Note: the PDK is modified. The flow below ran on IHP SG13G2 with a modified .lib file, in which the cells' delays, pin capacitances and power were randomly rescaled. The results are therefore not those of the original IHP SG13G2. The other PDK files (.lef, .gds, wire RC) are unchanged.

<file path="src/rtl/sect283r1_pt_mul_ctrl.sv">
// sect283r1_pt_mul_ctrl
//
// Initiator-side sequencer for the sect283r1 point multiplier. It accepts
// one scalar at a time, rejects zero or out-of-range scalars (d >= n),
// launches the multiplier, waits for done (with a timeout), and returns the
// result with a status code.
//
// Ports:
//   clk, rst_n          clock, asynchronous active-low reset
//   clr                 synchronous soft clear (drops any pending work)
//   req_valid/ready     scalar request handshake, req_d = scalar
//   rsp_valid/ready     response handshake, rsp_x/rsp_y/rsp_status
//                       (status 0=OK, 1=zero, 2=d>=n, 3=timeout)
//   busy                high whenever the sequencer is not idle
//   pm_clr/start/d      control to the point multiplier
//   pm_done/x/y         result from the point multiplier
module sect283r1_pt_mul_ctrl #(
  parameter logic [282:0] ORDER_N =
    283'h3FFFFFF_FFFFFFFF_FFFFFFFF_FFFFFFFF_FFFFEF90_399660FC_938A9016_5B042A7C_EFADB307,
  parameter logic [31:0]  TIMEOUT_CYC = 32'd1000000
) (
  input  logic         clk,
  input  logic         rst_n,
  input  logic         clr,
  input  logic         req_valid,
  output logic         req_ready,
  input  logic [282:0] req_d,
  output logic         rsp_valid,
  input  logic         rsp_ready,
  output logic [282:0] rsp_x,
  output logic [282:0] rsp_y,
  output logic [1:0]   rsp_status,
  output logic         busy,
  output logic         pm_clr,
  output logic         pm_start,
  output logic [282:0] pm_d,
  input  logic         pm_done,
  input  logic [282:0] pm_x,
  input  logic [282:0] pm_y
);

  typedef enum logic [2:0] {
    ST_IDLE  = 3'd0,
    ST_CHECK = 3'd1,
    ST_START = 3'd2,
    ST_WAIT  = 3'd3,
    ST_RESP  = 3'd4
  } state_t;

  localparam logic [1:0] STAT_OK      = 2'd0;
  localparam logic [1:0] STAT_ZERO    = 2'd1;
  localparam logic [1:0] STAT_RANGE   = 2'd2;
  localparam logic [1:0] STAT_TIMEOUT = 2'd3;

  state_t         state_q, state_d;
  logic [282:0]   d_q, d_d;
  logic [31:0]    cnt_q, cnt_d;
  logic           rsp_valid_q, rsp_valid_d;
  logic [282:0]   rsp_x_q, rsp_x_d;
  logic [282:0]   rsp_y_q, rsp_y_d;
  logic [1:0]     rsp_status_q, rsp_status_d;
  logic           pm_clr_q, pm_clr_d;
  logic           pm_start_q, pm_start_d;
  logic [282:0]   pm_d_q, pm_d_d;

  always_ff @(posedge clk or negedge rst_n) begin
    if (!rst_n) begin
      state_q      <= ST_IDLE;
      d_q          <= '0;
      cnt_q        <= '0;
      rsp_valid_q  <= 1'b0;
      rsp_x_q      <= '0;
      rsp_y_q      <= '0;
      rsp_status_q <= STAT_OK;
      pm_clr_q     <= 1'b0;
      pm_start_q   <= 1'b0;
      pm_d_q       <= '0;
    end else begin
      state_q      <= state_d;
      d_q          <= d_d;
      cnt_q        <= cnt_d;
      rsp_valid_q  <= rsp_valid_d;
      rsp_x_q      <= rsp_x_d;
      rsp_y_q      <= rsp_y_d;
      rsp_status_q <= rsp_status_d;
      pm_clr_q     <= pm_clr_d;
      pm_start_q   <= pm_start_d;
      pm_d_q       <= pm_d_d;
    end
  end

  always_comb begin
    state_d      = state_q;
    d_d          = d_q;
    cnt_d        = cnt_q;
    rsp_valid_d  = rsp_valid_q;
    rsp_x_d      = rsp_x_q;
    rsp_y_d      = rsp_y_q;
    rsp_status_d = rsp_status_q;
    pm_clr_d     = 1'b0;
    pm_start_d   = 1'b0;
    pm_d_d       = '0;

    if (clr) begin
      // Soft clear beats everything, including a handshake in the same cycle;
      // the multiplier is cleared too since it may be mid-operation.
      state_d      = ST_IDLE;
      d_d          = '0;
      cnt_d        = '0;
      rsp_valid_d  = 1'b0;
      rsp_x_d      = '0;
      rsp_y_d      = '0;
      rsp_status_d = STAT_OK;
      pm_clr_d     = 1'b1;
    end else begin
      unique case (state_q)
        ST_IDLE: begin
          if (req_valid) begin
            d_d     = req_d;
            state_d = ST_CHECK;
          end
        end

        ST_CHECK: begin
          if (d_q == '0) begin
            rsp_status_d = STAT_ZERO;
            rsp_x_d      = '0;
            rsp_y_d      = '0;
            state_d      = ST_RESP;
          end else if (d_q >= ORDER_N) begin
            rsp_status_d = STAT_RANGE;
            rsp_x_d      = '0;
            rsp_y_d      = '0;
            state_d      = ST_RESP;
          end else begin
            state_d = ST_START;
          end
        end

        ST_START: begin
          // Start and d are registered, so they appear on the first WAIT
          // cycle; pm_d is forced back to zero on every other cycle.
          pm_start_d = 1'b1;
          pm_d_d     = d_q;
          cnt_d      = '0;
          state_d    = ST_WAIT;
        end

        ST_WAIT: begin
          cnt_d = cnt_q + 32'd1;
          // done is checked first so it wins over a coincident expiry.
          if (pm_done) begin
            rsp_x_d      = pm_x;
            rsp_y_d      = pm_y;
            rsp_status_d = STAT_OK;
            rsp_valid_d  = 1'b1;
            state_d      = ST_RESP;
          end else if (cnt_q == TIMEOUT_CYC - 32'd1) begin
            rsp_x_d      = '0;
            rsp_y_d      = '0;
            rsp_status_d = STAT_TIMEOUT;
            rsp_valid_d  = 1'b1;
            pm_clr_d     = 1'b1;
            state_d      = ST_RESP;
          end
        end

        ST_RESP: begin
          // Entered from CHECK with rsp_valid still low: it rises one cycle
          // later, and a handshake is only possible once it is high.
          if (rsp_valid_q && rsp_ready) begin
            rsp_valid_d = 1'b0;
            state_d     = ST_IDLE;
          end else begin
            rsp_valid_d = 1'b1;
          end
        end

        default: begin
          state_d = ST_IDLE;
        end
      endcase
    end
  end

  assign req_ready  = (state_q == ST_IDLE);
  assign busy       = (state_q != ST_IDLE);
  assign rsp_valid  = rsp_valid_q;
  assign rsp_x      = rsp_x_q;
  assign rsp_y      = rsp_y_q;
  assign rsp_status = rsp_status_q;
  assign pm_clr     = pm_clr_q;
  assign pm_start   = pm_start_q;
  assign pm_d       = pm_d_q;

endmodule
</file>
<file path="config.mk">
export PLATFORM = ihp-sg13g2
export DESIGN_NAME = sect283r1_pt_mul_ctrl
export DESIGN_NICKNAME = d
export VERILOG_FILES = /design/src/rtl/sect283r1_pt_mul_ctrl.sv
export SDC_FILE = /design/constraint.sdc
export NUM_CORES = 1
export LEC_CHECK = 0
export BUFFER_PORTS_ARGS = -buffer_cell sg13g2_buf_2
export CAP_MARGIN = 20
export CORE_AREA = 20 20 562 565
export DETAILED_ROUTE_END_ITERATION = 12
export DIE_AREA = 0 0 582 585
export LIB_FILES = /design/modified/sg13g2_stdcell_typ_1p20V_25C.lib
export PLACE_DENSITY = 0.59
export SLEW_MARGIN = 25
export SYNTH_ARGS = -nofsm -noshare
export SYNTH_HDL_FRONTEND = slang
export SYNTH_SLANG_ARGS = --single-unit
</file>
<file path="constraint.sdc">
create_clock -name clk -period 2.11 [get_ports clk]
set_clock_uncertainty 0.2 [all_clocks]
set_input_delay 0.1055 -clock clk [delete_from_list [all_inputs] [get_ports clk]]
set_output_delay 0.1055 -clock clk [all_outputs]
set_load 0.02 [all_outputs]
</file>
<file path="ihp-sg13g2_excerpts/config.mk">
# Some lines of ihp-sg13g2/config.mk
# The design's config.mk overrides what is set with ?=.
export DONT_USE_CELLS += \
sg13g2_lgcp_1 \
sg13g2_sighold \
sg13g2_slgcp_1 \
sg13g2_dfrbp_2
export IO_PLACER_V ?= Metal2
export IO_PLACER_H ?= Metal3
export CORE_MARGIN ?= 17.5
export PLACE_DENSITY ?= 0.65
export MIN_ROUTING_LAYER    ?= Metal2
export MAX_ROUTING_LAYER    ?= Metal5
</file>
<file path="ihp-sg13g2_excerpts/tech.lef">
# Some lines of ihp-sg13g2/lef/sg13g2_tech.lef
LAYER Metal2
  TYPE ROUTING ;
  DIRECTION VERTICAL ;
  PITCH 0.48 ;
  WIDTH 0.20 ;
END Metal2
LAYER Metal3
  TYPE ROUTING ;
  DIRECTION HORIZONTAL ;
  PITCH 0.42 ;
  WIDTH 0.20 ;
END Metal3
LAYER Metal4
  TYPE ROUTING ;
  DIRECTION VERTICAL ;
  PITCH 0.48 ;
  WIDTH 0.20 ;
END Metal4
LAYER Metal5
  TYPE ROUTING ;
  DIRECTION HORIZONTAL ;
  PITCH 0.42 ;
  WIDTH 0.20 ;
END Metal5
# Some lines of ihp-sg13g2/lef/sg13g2_stdcell.lef
SITE CoreSite
  CLASS CORE ;
  SIZE 0.48 BY 3.78 ;
END CoreSite
</file>
<file path="ihp-sg13g2_excerpts/setRC.tcl">
# Some lines of ihp-sg13g2/setRC.tcl
# kohm/um and pF/um, for estimates until the routed wires are extracted.
set_layer_rc -layer Metal2 -resistance 2.53519E-03 -capacitance 1.69121E-04
set_layer_rc -layer Metal3 -resistance 1.54329E-03 -capacitance 1.82832E-04
set_layer_rc -layer Metal4 -resistance 6.31424E-04 -capacitance 1.66454E-04
set_layer_rc -layer Metal5 -resistance 6.84051E-04 -capacitance 8.57431E-05
set_wire_rc -signal -resistance 2.07259E-03 -capacitance 1.73072E-04
set_wire_rc -clock -resistance 2.48603E-03 -capacitance 1.44812E-04
</file>
<file path="ihp-sg13g2_excerpts/modified/cells.lib">
/* modified .lib (not the original values) */
/* Excerpt of the modified library that the flow read. It holds, for a selection of cell families,
   the type with the most instances after synthesis (run 1). It also covers part of the worst setup
   path after layout (run 1). Some of that path's arcs have their delay table, with only the index
   points near the path's slews and loads. Further tables are examples, with their first few index
   points only. Other cells, attributes and tables are omitted. */
/* /design/modified/sg13g2_stdcell_typ_1p20V_25C.lib (modified) */
library (sg13g2_stdcell_typ_1p20V_25C) {
  delay_model : table_lookup;
  capacitive_load_unit (1,pf);
  leakage_power_unit : "1pW";
  time_unit : "1ns";
  voltage_unit : "1V";
  nom_voltage : 1.2;
  power_lut_template (POWER_7x7ds1) {
    variable_1 : input_transition_time;
    variable_2 : total_output_net_capacitance;
  }
  lu_table_template (TIMING_DELAY_7x7ds1) {
    variable_1 : input_net_transition;
    variable_2 : total_output_net_capacitance;
  }
  power_lut_template (passive_POWER_7x1ds1) {
    variable_1 : input_transition_time;
  }
  cell (sg13g2_a21oi_2) {
    area : 14.5152;
    pin (Y) {
      direction : "output";
      function : "!((A1*A2)+B1)";
      max_capacitance : 0.6;
      timing () {
        related_pin : "A1";
        timing_sense : negative_unate;
        timing_type : combinational;
        cell_rise (TIMING_DELAY_7x7ds1) {
          index_1 ("0.0186, 0.0966");
          index_2 ("0.001, 0.0468");
          values ( \
            "0.0439699, 0.183876", \
            "0.0693168, 0.21722" \
          );
        }
      }
    }
    pin (A1) {
      direction : "input";
      capacitance : 0.00482482;
    }
    pin (A2) {
      direction : "input";
      capacitance : 0.00504663;
    }
    pin (B1) {
      direction : "input";
      capacitance : 0.00468129;
    }
  }
  cell (sg13g2_a22oi_1) {
    area : 10.8486;
    cell_leakage_power : 190.245;
    pin (Y) {
      direction : "output";
      function : "!((A1*A2)+(B1*B2))";
      max_capacitance : 0.3;
    }
    pin (A1) {
      direction : "input";
      capacitance : 0.002576;
    }
    pin (A2) {
      direction : "input";
      capacitance : 0.00256942;
    }
    pin (B1) {
      direction : "input";
      capacitance : 0.00252143;
    }
    pin (B2) {
      direction : "input";
      capacitance : 0.00250277;
    }
  }
  cell (sg13g2_and2_1) {
    area : 9.072;
    cell_leakage_power : 167.884;
    pin (X) {
      direction : "output";
      function : "(A*B)";
      max_capacitance : 0.3;
      timing () {
        related_pin : "A";
        timing_sense : positive_unate;
        timing_type : combinational;
        cell_rise (TIMING_DELAY_7x7ds1) {
          index_1 ("0.0186, 0.0966, 0.174");
          index_2 ("0.001, 0.0234, 0.039");
          values ( \
            "0.0616567, 0.125626, 0.16627", \
            "0.0915931, 0.156468, 0.197041", \
            "0.111238, 0.176881, 0.217665" \
          );
        }
      }
    }
    pin (A) {
      direction : "input";
      capacitance : 0.0020849;
    }
    pin (B) {
      direction : "input";
      capacitance : 0.00207962;
    }
  }
  cell (sg13g2_buf_1) {
    area : 7.2576;
    cell_leakage_power : 113.627;
    pin (X) {
      direction : "output";
      function : "A";
      max_capacitance : 0.3;
      timing () {
        related_pin : "A";
        timing_sense : positive_unate;
        timing_type : combinational;
        cell_fall (TIMING_DELAY_7x7ds1) {
          index_1 ("0.0186, 0.0966");
          index_2 ("0.001, 0.0234, 0.039");
          values ( \
            "0.0590221, 0.120838, 0.159907", \
            "0.0957391, 0.159192, 0.198335" \
          );
        }
      }
    }
    pin (A) {
      direction : "input";
      capacitance : 0.00205968;
    }
  }
  cell (sg13g2_dfrbpq_1) {
    area : 48.9888;
    cell_leakage_power : 924.034;
    pin (Q) {
      direction : "output";
      function : "IQ";
      max_capacitance : 0.3;
      timing () {
        related_pin : "CLK";
        timing_sense : non_unate;
        timing_type : rising_edge;
        cell_fall (TIMING_DELAY_7x7ds1) {
          index_1 ("0.0186, 0.0966");
          index_2 ("0.001, 0.0234");
          values ( \
            "0.151199, 0.204936", \
            "0.188056, 0.241916" \
          );
        }
      }
    }
    pin (CLK) {
      direction : "input";
      capacitance : 0.00337901;
      internal_power () {
        rise_power (passive_POWER_7x1ds1) {
          index_1 ("0.0186, 0.0966");
          values ( \
            "0.00762229, 0.00735574" \
          );
        }
      }
    }
    pin (D) {
      direction : "input";
      capacitance : 0.00173194;
    }
    pin (RESET_B) {
      direction : "input";
      capacitance : 0.00620573;
    }
    ff (IQ,IQN) {
      clear : "RESET_B'";
      clocked_on : "CLK";
      next_state : "D";
    }
  }
  cell (sg13g2_inv_1) {
    area : 5.4432;
    cell_leakage_power : 89.4645;
    pin (Y) {
      direction : "output";
      function : "!(A)";
      max_capacitance : 0.3;
      timing () {
        related_pin : "A";
        timing_sense : negative_unate;
        timing_type : combinational;
        cell_rise (TIMING_DELAY_7x7ds1) {
          index_1 ("0.0186, 0.0966, 0.174");
          index_2 ("0.001, 0.0234, 0.039");
          values ( \
            "0.0213873, 0.0882928, 0.133262", \
            "0.0414267, 0.132474, 0.179236", \
            "0.0514377, 0.167471, 0.219686" \
          );
        }
      }
    }
    pin (A) {
      direction : "input";
      capacitance : 0.00275275;
    }
  }
  cell (sg13g2_mux2_1) {
    area : 18.144;
    cell_leakage_power : 248.802;
    pin (X) {
      direction : "output";
      function : "(!S*A0)+(S*A1)";
      max_capacitance : 0.3;
      timing () {
        related_pin : "A0";
        timing_sense : positive_unate;
        timing_type : combinational;
        cell_rise (TIMING_DELAY_7x7ds1) {
          index_1 ("0.0186, 0.0966");
          index_2 ("0.001, 0.0234");
          values ( \
            "0.0567666, 0.107509", \
            "0.0822841, 0.133266" \
          );
        }
      }
    }
    pin (A0) {
      direction : "input";
      capacitance : 0.00258591;
    }
    pin (A1) {
      direction : "input";
      capacitance : 0.00268269;
    }
    pin (S) {
      direction : "input";
      capacitance : 0.00469679;
    }
  }
  cell (sg13g2_nand2_1) {
    area : 7.2576;
    cell_leakage_power : 142.18;
    pin (Y) {
      direction : "output";
      function : "!(A*B)";
      max_capacitance : 0.3;
      internal_power () {
        related_pin : "B";
        rise_power (POWER_7x7ds1) {
          index_1 ("0.0186, 0.0966");
          index_2 ("0.001, 0.0234");
          values ( \
            "0.00189897, 0.0020426", \
            "0.00175046, 0.00191008" \
          );
        }
      }
    }
    pin (A) {
      direction : "input";
      capacitance : 0.00314566;
    }
    pin (B) {
      direction : "input";
      capacitance : 0.00324615;
    }
  }
  cell (sg13g2_nand4_1) {
    area : 10.8864;
    pin (Y) {
      direction : "output";
      function : "!(A*B*C*D)";
      max_capacitance : 0.3;
      timing () {
        related_pin : "D";
        timing_sense : negative_unate;
        timing_type : combinational;
        cell_fall (TIMING_DELAY_7x7ds1) {
          index_1 ("0.0966, 0.174, 0.3294");
          index_2 ("0.001, 0.0234, 0.039");
          values ( \
            "0.129465, 0.345082, 0.491345", \
            "0.150535, 0.372989, 0.519892", \
            "0.181463, 0.421278, 0.571875" \
          );
        }
      }
    }
    pin (A) {
      direction : "input";
      capacitance : 0.00312942;
    }
    pin (B) {
      direction : "input";
      capacitance : 0.00328127;
    }
    pin (C) {
      direction : "input";
      capacitance : 0.00330169;
    }
    pin (D) {
      direction : "input";
      capacitance : 0.00326928;
    }
  }
  cell (sg13g2_nor4_1) {
    area : 10.8864;
    cell_leakage_power : 201.519;
    pin (Y) {
      direction : "output";
      function : "!(A+B+C+D)";
      max_capacitance : 0.3;
      timing () {
        related_pin : "D";
        timing_sense : negative_unate;
        timing_type : combinational;
        cell_rise (TIMING_DELAY_7x7ds1) {
          index_1 ("0.0186, 0.0966");
          index_2 ("0.001, 0.0234");
          values ( \
            "0.0570259, 0.272547", \
            "0.0765923, 0.292928" \
          );
        }
      }
    }
    pin (A) {
      direction : "input";
      capacitance : 0.00337503;
    }
    pin (B) {
      direction : "input";
      capacitance : 0.00339339;
    }
    pin (C) {
      direction : "input";
      capacitance : 0.00335873;
    }
    pin (D) {
      direction : "input";
      capacitance : 0.00320083;
    }
  }
  cell (sg13g2_o21ai_1) {
    area : 9.072;
    cell_leakage_power : 126.64;
    pin (Y) {
      direction : "output";
      function : "!((A1+A2)*B1)";
      max_capacitance : 0.3;
      timing () {
        related_pin : "A2";
        timing_sense : negative_unate;
        timing_type : combinational;
        cell_fall (TIMING_DELAY_7x7ds1) {
          index_1 ("0.0186, 0.0966, 0.174");
          index_2 ("0.001, 0.0234, 0.039");
          values ( \
            "0.0330308, 0.112285, 0.166202", \
            "0.0525551, 0.141742, 0.196356", \
            "0.0632279, 0.166028, 0.22323" \
          );
        }
      }
      internal_power () {
        related_pin : "B1";
        rise_power (POWER_7x7ds1) {
          index_1 ("0.0186, 0.0966, 0.174");
          index_2 ("0.001, 0.0234");
          values ( \
            "0.00136365, 0.00177718", \
            "0.00124016, 0.00158713", \
            "0.00135955, 0.00147065" \
          );
        }
      }
    }
    pin (A1) {
      direction : "input";
      capacitance : 0.00397843;
    }
    pin (A2) {
      direction : "input";
      capacitance : 0.00394191;
    }
    pin (B1) {
      direction : "input";
      capacitance : 0.00378736;
    }
  }
  cell (sg13g2_or2_1) {
    area : 9.072;
    cell_leakage_power : 182.683;
    pin (X) {
      direction : "output";
      function : "(A+B)";
      max_capacitance : 0.3;
      timing () {
        related_pin : "A";
        timing_sense : positive_unate;
        timing_type : combinational;
        cell_rise (TIMING_DELAY_7x7ds1) {
          index_1 ("0.0186, 0.0966");
          index_2 ("0.001, 0.0234");
          values ( \
            "0.0462207, 0.10032", \
            "0.0766949, 0.131223" \
          );
        }
      }
    }
    pin (A) {
      direction : "input";
      capacitance : 0.00199969;
    }
    pin (B) {
      direction : "input";
      capacitance : 0.00186067;
    }
  }
  cell (sg13g2_xor2_1) {
    area : 14.5152;
    cell_leakage_power : 275.377;
    pin (X) {
      direction : "output";
      function : "(A^B)";
      max_capacitance : 0.3;
      timing () {
        related_pin : "A";
        timing_sense : non_unate;
        timing_type : combinational;
        cell_rise (TIMING_DELAY_7x7ds1) {
          index_1 ("0.0186, 0.0966, 0.174");
          index_2 ("0.001, 0.0234");
          values ( \
            "0.0411083, 0.133467", \
            "0.0611377, 0.156637", \
            "0.073395, 0.176141" \
          );
        }
      }
    }
    pin (A) {
      direction : "input";
      capacitance : 0.00528565;
    }
    pin (B) {
      direction : "input";
      capacitance : 0.00472476;
    }
  }
}
</file>
# results with the modified .lib
## The excerpt's cells in the synthesized netlist (run 1)

Cells by type:

| library cell | number | area (um^2) |
|---|---|---|
| dfrbpq_1 | 1,172 | 57,414.9 |
| o21ai_1 | 631 | 5,724.4 |
| nand2_1 | 618 | 4,485.2 |
| buf_1 | 364 | 2,641.8 |
| and2_1 | 300 | 2,721.6 |
| inv_1 | 295 | 1,605.7 |
| a22oi_1 | 284 | 3,081.0 |
| nor4_1 | 86 | 936.2 |
| nand4_1 | 66 | 718.5 |
| or2_1 | 7 | 63.5 |
| a21oi_2 | 2 | 29.0 |
| mux2_1 | 1 | 18.1 |
| xor2_1 | 1 | 14.5 |
| types not in the excerpt (22) | 861 | 9,734.3 |
| all cells | 4,688 | 89,188.8 |

## Slew, load and delay along the final worst setup path (run 1)

With extracted wires. A load is pins plus wire; the timer also models wire resistance, so a delay can differ from the table's value at that load.

- Path kind: register to register
- Launch clock arrival: 0.4966 ns

Arc by arc:

| library cell | pins | edges | input wire delay (ns) | slew at the input (ns) | load capacitance (pF) | arc delay (ns) |
|---|---|---|---|---|---|---|
| dfrbpq_1 | CLK->Q | rise->fall | 0.0000 | 0.0288 | 0.0099 | 0.1772 |
| buf_1 | A->X | fall->fall | 0.0001 | 0.0381 | 0.0152 | 0.1076 |
| nor4_1 | B->Y | fall->rise | 0.0002 | 0.0623 | 0.0092 | 0.1780 |
| nand4_1 | D->Y | rise->fall | 0.0001 | 0.1662 | 0.0098 | 0.2359 |
| buf_4 | A->X | fall->fall | 0.0002 | 0.1769 | 0.0066 | 0.1448 |
| nor4_1 | D->Y | fall->rise | 0.0001 | 0.0304 | 0.0140 | 0.1849 |
| nand3_1 | A->Y | rise->fall | 0.0003 | 0.2263 | 0.0042 | 0.1411 |
| buf_2 | A->X | fall->fall | 0.0000 | 0.1081 | 0.0172 | 0.1378 |
| o21ai_1 | A1->Y | fall->rise | 0.0005 | 0.0453 | 0.0083 | 0.1077 |
| a21oi_2 | B1->Y | rise->fall | 0.0001 | 0.1101 | 0.0172 | 0.0732 |
| a21oi_2 | A1->Y | fall->rise | 0.0004 | 0.0877 | 0.0202 | 0.1280 |
| buf_16 | A->X | rise->rise | 0.0002 | 0.1130 | 0.0889 | 0.1279 |
| buf_16 | A->X | rise->rise | 0.0086 | 0.0454 | 0.0988 | 0.0956 |
| buf_16 | A->X | rise->rise | 0.0073 | 0.0446 | 0.0422 | 0.0858 |
| buf_16 | A->X | rise->rise | 0.0007 | 0.0282 | 0.0362 | 0.0756 |
| buf_16 | A->X | rise->rise | 0.0006 | 0.0258 | 0.0925 | 0.0859 |
| buf_16 | A->X | rise->rise | 0.0014 | 0.0401 | 0.0521 | 0.0854 |
| o21ai_1 | A2->Y | rise->fall | 0.0012 | 0.0304 | 0.0163 | 0.0910 |

- Arrival: 2.7820 ns
- Required time: 2.2717 ns
- Path slack: -0.5103 ns

# results with the modified .lib
==> results of run 1 <==
[where the power goes]
| part | internal [mW] | total (mW) | switching, mW |
|---|---|---|---|
| Combinational | 5.14 | 8.74 | 3.59 |
| Sequential | 21.6 | 22.1 | 0.516 |
| Clock | 17.4 | 25.3 | 7.85 |
| Total | 44.2 | 56.2 | 12.0 |
[registers in the layout, indices dropped and copies added (netlist names)]
name / cells
rsp_y: 283
rsp_x: 283
state_q: 3
cnt_q: 32
pm_d: 283
rsp_status: 2
pm_start: 1
pm_clr: 1
d_q: 283
rsp_valid: 1
[stage by stage]
step	TNS (ns)	utilization	worst slack [ns]
after global placement	-334.10	0.377	-0.687
after floorplan	0	-	0.195
after global routing	-371.79	0.514	-0.751
after detailed placement	-359.61	0.378	-0.982
after CTS	-268.73	0.497	-0.539
final	-228.65	0.514	-0.510
[Yosys cell counts, types with 3 or more instances]
master	n	area, um^2
nand2b_1	574	5210
buf_2	61	553
a21o_1	16	203
or2_1	7	63.5
a221oi_1	7	102
a22oi_1	284	3080
buf_8	36	849
and2_1	300	2720
dfrbpq_1	1172	57400
nor4_1	86	936
or4_1	4	58.1
buf_4	13	189
nand3_1	18	163
o21ai_1	631	5720
nor4_2	3	65.3
nand2_1	618	4490
buf_1	364	2640
inv_1	295	1610
nand4_1	66	719
and4_1	13	189
and3_1	6	76.2
nor3_1	23	209
a21oi_1	23	209
nor2_1	22	160
buf_16	30	1360
[metal layers]
metal / track usage / routed length [um]
Metal2: 0.336 / 197000
Metal3: 0.227 / 178000
Metal4: 0.0237 / 42800
Metal5: 0.00191 / 2990
[path summary, 6_finish.rpt]
kind / startpoint / end / slack, ns / depth (start not counted)
max in group asynchronous: rst_n / rsp_y[176]$_DFFE_PN0P_ / 0.08 / 7
min in group asynchronous: rst_n / d_q[41]$_DFFE_PN0P_ / 0.38 / 3
worst min register to register: d_q[276]$_DFFE_PN0P_ / pm_d[276]$_DFF_PN0_ / 0.08 / 1
worst max register to register: d_q[145]$_DFFE_PN0P_ / rsp_y[116]$_DFFE_PN0P_ / -0.51 / 17
worst min-delay path: d_q[276]$_DFFE_PN0P_ / pm_d[276]$_DFF_PN0_ / 0.08 / 1
worst max-delay path: d_q[145]$_DFFE_PN0P_ / rsp_y[116]$_DFFE_PN0P_ / -0.51 / 17
[cell families (layout without fill, tap and decap cells)]
group,count (synthesis),after routing,synth area share
and+or+nand+nor,1751,1751,0.170
DFF,1172,1172,0.644
AOI/OAI and AO/OA,963,963,0.105
buffers and inverters,800,5164,0.0808
xor gates and xnor gates,1,1,0.000163
muxes,1,1,0.000203
other,0,3,0
[final cells by class]
cell class | instances | area (um^2)
sequential | 1172 | 57400
clock inverter | 1 | 18.1
multi-input combinational | 2716 | 24700
fill | 15100 | 142000
antenna | 3 | 16.3
timing repair buffer | 4655 | 57000
clock buffer | 212 | 9550
inverter | 296 | 1610
[repair_timing]
action | in CTS | in global routing
pin swaps | 129 | 42
setup buffers | 17 | 7
endpoints found under the setup margin | 570 | 620
hold endpoints to repair | 882 | 201
gates resized for setup | 111 | 25
hold buffers | 1464 | 272
==> metrics, run 1 <==
CTS tree done; critical path type reg2reg; initial antenna violation count 33; Slew Viols, Final 0; Clock Sinks 1172; Boundary Pins ~1700; Final Hold Vio Count 0; outcome finished with violations; crit end category flip-flop; # rows roughly 140; clock root buffer buf_16; First-pass DRT Iterations 5; CP dominant cell by count buf_16; Critical Path RT 2.27 ns; Finished Layout Cells 9055; first-pass GRT wire length 531000 um; H-tree depth 5; Post-DP HPWL approximately 310000 um; startpoint types flip-flop; Max Fclk around 380 MHz; Synth Net Count ~5500; Area growth syn-to-layout 68.5%; total grt overflow 0; Max transition margin 0.785; Tot Pwr 56.2 mW; Hold Crit Class reg2reg; post-synth cell types 35; Core ar. 293000 um^2; Max-Cap Viols 0; number of global-route vias before repair approximately 54000; violated checks fanout limit, setup timing; #FFs+latches synth 1172; hold slack final roughly 0.077 ns; Worst path top cell family by delay buffers and inverters; routability cong. 0.674; Routed wire per std cell 46.5 um; CP Cell Sequence buf_1 -> nor4_1 -> nand4_1 -> buf_4 -> nor4_1 -> nand3_1 -> buf_2 -> o21ai_1 -> a21oi_2 -> a21oi_2 -> buf_16 -> buf_16 -> buf_16 -> buf_16 -> buf_16 -> buf_16 -> o21ai_1; worst-margin pin slew 0.540 ns; vias per cell 6.33; Iteration-0 DRC Markers 5816; design area between 150000 and 200000 um^2; final WL between 400000 and 500000 um; Worst path slowest cell nand4_1; Synth Flop Type dfrbpq_1; gr usage total 0.145; Worst Path Buf+Inv 9; CP max FO 8; die height 585 um; nets@finish 9893; post-route setup slack -0.510 ns; DIE WIDTH between 500 and 600 um; num tapcells 0; Syn Inst Count 4688; most common cell after layout, fill and taps aside buf_2; max-fanout violation count 1; Clock Path Buffers 4; Syn Std Cell Area about 90000 um^2; RSZ-0062 raised after global routing true; syn avg cell area approximately 19 um^2; DIE AREA about 340000 um^2; sequential share of the synthesized area 0.644; Clock Pin Slew Worst Setup and Hold Paths around 0.03 ns; Synth Warn # 1; commonest cells after routing, fill and taps aside 1881 x buf_2, 1736 x dlygate4sd3_1, 1167 x dfrbpq_1, 838 x buf_1, 631 x o21ai_1; Period minus WS final approximately 2.6 ns; antenna-violating nets left 0; power per cell area 374 nW/um^2; Skew-Pair Late Insertion Delay 0.51 ns; Final setup viols 580; DRC viols 0; initial core utilization 0.305; proportion of layout cells with a drive suffix above 1 0.256; CTS buffer count 197; P_leak 11400 nW; largest net degree at the start of global routing 17; placed cell area 111000 um^2; max incr delay on CP 0.24 ns; Port Buffers approximately 1700; placed cell count 7085; Vias 57400; Final Cycle Share 1.24; maximum vdd drop 16.2 mV; Worst Path Arrival 2.78 ns
No activity file was read; power rests on OpenSTA's default activity.
==> inputs of run 2 (changes only) <==
--- a/config.mk
+++ b/config.mk
@@ -7,11 +7,13 @@
 export LEC_CHECK = 0
 export BUFFER_PORTS_ARGS = -buffer_cell sg13g2_buf_2
 export CAP_MARGIN = 20
+export CELL_PAD_IN_SITES_DETAIL_PLACEMENT = 1
+export CELL_PAD_IN_SITES_GLOBAL_PLACEMENT = 1
 export CORE_AREA = 20 20 562 565
 export DETAILED_ROUTE_END_ITERATION = 12
 export DIE_AREA = 0 0 582 585
 export LIB_FILES = /design/modified/sg13g2_stdcell_typ_1p20V_25C.lib
-export PLACE_DENSITY = 0.59
+export PLACE_DENSITY = 0.7
 export SLEW_MARGIN = 25
 export SYNTH_ARGS = -nofsm -noshare
 export SYNTH_HDL_FRONTEND = slang
# results with the modified .lib
==> metrics, run 2 (same netlist as run 1, synthesis figures left out) <==
Port Buffers 1710 (unchanged); violated checks fanout limit, setup timing (unchanged); gr usage total 0.170 (was 0.145); worst-margin pin slew 0.433 ns (was 0.540 ns); final WL 533000 um (was 421000 um); Finished Layout Cells 9125 (was 9055); num tapcells 0 (unchanged); Vias 64700 (was 57400); power per cell area 381 nW/um^2 (was 374 nW/um^2); Worst path top cell family by delay buffers and inverters (unchanged); antenna-violating nets left 0 (unchanged); DIE AREA 340000 um^2 (unchanged); Final Cycle Share 1.36 (was 1.24); Metal4 routed WL 81300 um (was 42800 um); WL Metal2 245000 um (was 197000 um); largest net degree at the start of global routing 17 (unchanged); outcome finished with violations (unchanged); H-tree depth 5 (unchanged); Metal3 WL 204000 um (was 178000 um); hold slack final 0.0811 ns (was 0.0774 ns); number of global-route vias before repair 58300 (was 53700); CP Cell Sequence nor4_2 -> buf_1 -> nand3_1 -> buf_1 -> nor4_1 -> a221oi_1 -> a21o_1 -> a21oi_2 -> buf_16 -> buf_16 -> buf_16 -> buf_16 -> buf_1 -> buf_1 -> o21ai_1 (was buf_1 -> nor4_1 -> nand4_1 -> buf_4 -> nor4_1 -> nand3_1 -> buf_2 -> o21ai_1 -> a21oi_2 -> a21oi_2 -> buf_16 -> buf_16 -> buf_16 -> buf_16 -> buf_16 -> buf_16 -> o21ai_1); worst reg2reg setup slack -0.76 ns (was -0.51 ns); Final Hold Vio Count 0 (unchanged); Boundary Pins 1711 (unchanged); placed cell area 111000 um^2 (about the same); vias per cell 7.09 (was 6.33); Worst path slowest cell nor4_2 (was nand4_1); initial core utilization 0.305 (unchanged); crit end category flip-flop (unchanged); Critical Path RT 2.30 ns (was 2.27 ns); Slew Viols, Final 0 (unchanged); DRC viols 0 (unchanged); proportion of layout cells with a drive suffix above 1 0.257 (was 0.256); placed cell count 7138 (was 7085); design area 152000 um^2 (was 150000 um^2); CP max FO 6 (was 8); Max Fclk 348 MHz (was 382 MHz); # rows 143 (unchanged); CTS tree done (unchanged); maximum vdd drop 12.7 mV (was 16.2 mV); die height 585 um (unchanged); Clock Sinks 1172 (unchanged); Area growth syn-to-layout 70.9% (was 68.5%); routability cong. 0.660 (was 0.674); Final setup viols 570 (was 580); commonest cells after routing, fill and taps aside 1853 x buf_2, 1722 x dlygate4sd3_1, 1164 x dfrbpq_1, 892 x buf_1, 631 x o21ai_1 (was 1881 x buf_2, 1736 x dlygate4sd3_1, 1167 x dfrbpq_1, 838 x buf_1, 631 x o21ai_1); post-route setup slack -0.760 ns (was -0.510 ns); Clock Pin Slew Worst Setup and Hold Paths 0.04 ns (was 0.03 ns); Iteration-0 DRC Markers 7733 (was 5816); Skew-Pair Late Insertion Delay 0.51 ns (about the same); CTS buffer count 196 (was 197); Tot Pwr 58.0 mW (was 56.2 mW); Max-Cap Viols 0 (unchanged); clock root buffer buf_16 (unchanged); Period minus WS final 2.87 ns (was 2.62 ns); Clock Path Buffers 4 (unchanged); initial antenna violation count 31 (was 33); First-pass DRT Iterations 5 (unchanged); Worst Path Arrival 3.06 ns (was 2.78 ns); nets@finish 9955 (was 9893); Worst Path Buf+Inv 8 (was 9); Post-DP HPWL 321000 um (was 311000 um); max-fanout violation count 1 (unchanged); startpoint types flip-flop (unchanged); Core ar. 293000 um^2 (unchanged); max incr delay on CP 0.31 ns (was 0.24 ns); RSZ-0062 raised after global routing true (unchanged); Max transition margin 0.827 (was 0.785); Routed wire per std cell 58.4 um (was 46.5 um); most common cell after layout, fill and taps aside buf_2 (unchanged); first-pass GRT wire length 621000 um (was 531000 um); total grt overflow 0 (unchanged); Hold Crit Class reg2reg (unchanged); DIE WIDTH 582 um (unchanged); P_leak 10200 nW (was 11400 nW); critical path type reg2reg (unchanged)
-- run 2: cell count changes in the layout (fill, tap and decap cells not counted), moves of 14 or more --
cell	delta
buf_1	+54
dlygate4sd3_1	-14
buf_4	+25
buf_16	+56
buf_2	-28
buf_8	-32
-- run 2: per-stage QoR --
stage          setup TNS, ns   util  setup slack (ns)
3_5_place_dp         -437.76  0.379             -1.30
6_report             -345.41  0.521            -0.760
3_3_place_gp         -393.62  0.379            -0.774
4_1_cts              -315.01  0.502            -0.625
2_1_floorplan              0      -             0.195
5_1_grt              -466.61  0.521            -0.931
-- run 2: area by class of cell --
| type | instances | area (um^2) |
|---|---|---|
| Antenna cell | 12 | 65.3 |
| Clock buffer | 210 | 9490 |
| Clock inverter | 1 | 10.9 |
| Fill cell | 18600 | 140000 |
| Inverter | 296 | 1610 |
| Multi-Input combinational cell | 2716 | 24700 |
| Sequential cell | 1172 | 57400 |
| Timing Repair Buffer | 4718 | 59100 |
-- run 2: worst paths after layout --
kind | startpoint | endpoint | depth (start not counted)
setup / recovery | d_q[134]$_DFFE_PN0P_ | rsp_x[138]$_DFFE_PN0P_ | 15
hold / removal | cnt_q[5]$_DFFE_PN0P_ | cnt_q[5]$_DFFE_PN0P_ | 1
setup reg to reg | d_q[134]$_DFFE_PN0P_ | rsp_x[138]$_DFFE_PN0P_ | 15
hold reg to reg | cnt_q[5]$_DFFE_PN0P_ | cnt_q[5]$_DFFE_PN0P_ | 1
max in group asynchronous | rst_n | pm_d[145]$_DFF_PN0_ | 6
min in group asynchronous | rst_n | d_q[57]$_DFFE_PN0P_ | 4
-- run 2: power breakdown --
part | internal, mW | switching [mW]
Sequential | 21.6 | 0.598
Clock | 17.3 | 8.64
Combinational | 5.52 | 4.28
Total | 44.5 | 13.5
-- run 2: routing by layer --
metal   global-route usage  vias up  part of all wire
Metal1                   -    25200                 -
Metal2               0.406    33300              0.46
Metal3               0.246     5910              0.38
Metal4              0.0431      266              0.15
Metal5            0.000752        -            0.0051
-- run 2: what timing repair did --
| action | in CTS | in global routing |
|---|---|---|
| endpoints found under the hold margin | 989 | 278 |
| pin swaps | 206 | 230 |
| endpoints found under the setup margin | 570 | 604 |
| gates resized for setup | 172 | 113 |
| setup buffers | 19 | 34 |
| hold buffers | 1475 | 247 |
==> inputs of run 3 (changes only) <==
--- a/config.mk
+++ b/config.mk
@@ -14,6 +14,7 @@
 export DIE_AREA = 0 0 582 585
 export LIB_FILES = /design/modified/sg13g2_stdcell_typ_1p20V_25C.lib
 export PLACE_DENSITY = 0.7
+export RECOVER_POWER = 100
 export SLEW_MARGIN = 25
 export SYNTH_ARGS = -nofsm -noshare
 export SYNTH_HDL_FRONTEND = slang
# results with the modified .lib
==> metrics, run 3 (same netlist as run 1, synthesis figures left out) <==
CTS tree done (unchanged); Skew-Pair Late Insertion Delay 0.51 ns (about the same); proportion of layout cells with a drive suffix above 1 0.160 (was 0.257); Routed wire per std cell 56.9 um (was 58.4 um); Area growth syn-to-layout 68.8% (was 70.9%); # fillers 19100 (was 18600); multi-input logic area 24700 um^2 (unchanged); critical path type reg2reg (unchanged); H-tree depth 5 (unchanged); post-route setup slack -0.805 ns (was -0.760 ns); final core utilization 0.515 (was 0.521); CP dominant cell by count buf_16; commonest cells after routing, fill and taps aside 1780 x buf_1, 1722 x dlygate4sd3_1, 1164 x dfrbpq_1, 984 x buf_2, 631 x o21ai_1 (was 1853 x buf_2, 1722 x dlygate4sd3_1, 1164 x dfrbpq_1, 892 x buf_1, 631 x o21ai_1); initial antenna violation count 31 (unchanged); nets@finish 9955 (unchanged); worst-margin pin slew 0.543 ns (was 0.433 ns); Max Fclk 343 MHz (was 348 MHz); CP Cell Sequence nor4_2 -> buf_1 -> nand3_1 -> buf_1 -> nor4_1 -> a221oi_1 -> a21o_1 -> a21oi_2 -> buf_16 -> buf_16 -> buf_16 -> buf_16 -> buf_8 -> buf_16 -> o21ai_1 (was nor4_2 -> buf_1 -> nand3_1 -> buf_1 -> nor4_1 -> a221oi_1 -> a21o_1 -> a21oi_2 -> buf_16 -> buf_16 -> buf_16 -> buf_16 -> buf_1 -> buf_1 -> o21ai_1); First-pass DRT Iterations 5 (unchanged); antenna-violating nets left 0 (unchanged); initial core utilization 0.305 (unchanged); crit end category flip-flop (unchanged); CTS buffer count 196 (unchanged); die height 585 um (unchanged); DRC viols 0 (unchanged); total grt overflow 0 (unchanged); gr usage total 0.170 (unchanged); Max transition margin 0.784 (was 0.827); Worst Path Arrival 3.07 ns (was 3.06 ns); Clock Pin Slew Worst Setup and Hold Paths 0.04 ns (about the same); Final setup viols 869 (was 570); Period minus WS final 2.92 ns (was 2.87 ns); startpoint types flip-flop (unchanged); outcome finished with violations (unchanged); FF/Latch Area 57400 um^2 (unchanged); Worst path slowest cell nor4_2 (unchanged); Tot Pwr 57.6 mW (was 58.0 mW); final WL 519000 um (was 533000 um); largest net degree at the start of global routing 17 (unchanged); Hold Crit Class reg2reg (unchanged); TNS Setup -376.18 ns (was -345.41 ns); Worst Hold Launch cnt_q[5]$_DFFE_PN0P_ (unchanged); Final Cycle Share 1.38 (was 1.36); DIE WIDTH 582 um (unchanged); Max-Cap Viols 0 (unchanged); routability cong. 0.660 (unchanged); maximum vdd drop 9.50 mV (was 12.7 mV); Vias 63800 (was 64700); Slew Viols, Final 0 (unchanged); max incr delay on CP 0.29 ns (was 0.31 ns); violated checks fanout limit, setup timing (unchanged); Critical Path RT 2.26 ns (was 2.30 ns); Metal4 routed WL 72800 um (was 81300 um); first-pass GRT wire length 621000 um (unchanged); power per cell area 383 nW/um^2 (was 381 nW/um^2); num tapcells 0 (unchanged); clock root buffer buf_16 (unchanged); DIE AREA 340000 um^2 (unchanged); WL Metal2 243000 um (was 245000 um); Clock Path Buffers 4 (unchanged); # rows 143 (unchanged); most common cell after layout, fill and taps aside buf_1 (was buf_2); vias per cell 6.99 (was 7.09); Post-DP HPWL 321000 um (unchanged); Iteration-0 DRC Markers 7237 (was 7733); Metal3 WL 202000 um (was 204000 um); FF-to-FF Start d_q[130]$_DFFE_PN0P_ (was d_q[134]$_DFFE_PN0P_); Boundary Pins 1711 (unchanged); worst reg2reg setup slack -0.81 ns (was -0.76 ns); Port Buffers 1710 (unchanged); number of global-route vias before repair 58300 (unchanged); Final Hold Vio Count 0 (unchanged); Core ar. 293000 um^2 (unchanged); Clock Sinks 1172 (unchanged); max-fanout violation count 1 (unchanged); P_leak 10200 nW (about the same); CP max FO 7 (was 6); worst setup path startpoint d_q[130]$_DFFE_PN0P_ (was d_q[134]$_DFFE_PN0P_); RSZ-0062 raised after global routing true (unchanged)
==> run 3: changes by cell type in the layout (fill, tap and decap cells not counted) <==
cell	before	now
buf_1	892	1780
buf_4	62	56
buf_16	318	317
buf_2	1853	984
buf_8	81	69
==> run 3: final cells by class <==
cell class,count,share of cell area
sequential,1172,0.381
timing repair buffer,4718,0.380
multi-input combinational,2716,0.164
clock buffer,210,0.0631
inverter,296,0.0107
antenna,12,0.000434
clock inverter,1,0.0000723
==> run 3: where the power goes <==
group	total (mW)	internal, mW	switching (mW)
registers	22.2	21.6	0.582
clock network	25.8	17.3	8.47
logic	9.62	5.39	4.23
total	57.6	44.3	13.3
==> run 3: stage by stage <==
stage / worst slack [ns] / cell area (um^2) / cells / hold WS (ns)
6_report: -0.805 / 151000 / 9125 / 0.0815
5_1_grt: -0.958 / 151000 / 9122 / -0.00944
4_1_cts: -0.625 / 147000 / 8842 / -0.497
3_5_place_dp: -1.30 / 111000 / 7138 / 0.0744
3_3_place_gp: -0.774 / 111000 / 7128 / 0.0717
2_1_floorplan: 0.195 / 89200 / 4688 / 0.000568
==> run 3: worst max-delay path, delay by kind of cell (launching register included) <==
| family | cells | cell delay, ns |
|---|---|---|
| AND/OR/NAND/NOR | 3 | 0.73 |
| flip-flops | 1 | 0.20 |
| AO/OA/AOI/OAI | 4 | 0.75 |
| buffers and inverters | 8 | 0.89 |
==> run 3: worst paths after layout <==
path	end	cells past startpoint
max	rsp_x[141]$_DFFE_PN0P_	15
min	cnt_q[5]$_DFFE_PN0P_	1
max reg2reg	rsp_x[141]$_DFFE_PN0P_	15
min reg2reg	cnt_q[5]$_DFFE_PN0P_	1
max in group asynchronous	rsp_x[5]$_DFFE_PN0P_	7
min in group asynchronous	rsp_x[78]$_DFFE_PN0P_	4
==> run 3: layer usage <==
layer	share of wire	track usage	vias up
Metal3	0.39	0.246	5450
Metal4	0.14	0.0431	170
Metal2	0.47	0.406	33000
Metal5	0.0029	0.000752	-
Metal1	-	-	25200
==> run 3: repair_timing <==
action | 4_1_cts | 5_1_grt
hold buffers | 1475 | 247
setup endpoints to repair | 570 | 604
gates resized for setup | 172 | 113
pin swaps | 206 | 230
hold endpoints to repair | 989 | 278
setup buffers | 19 | 34
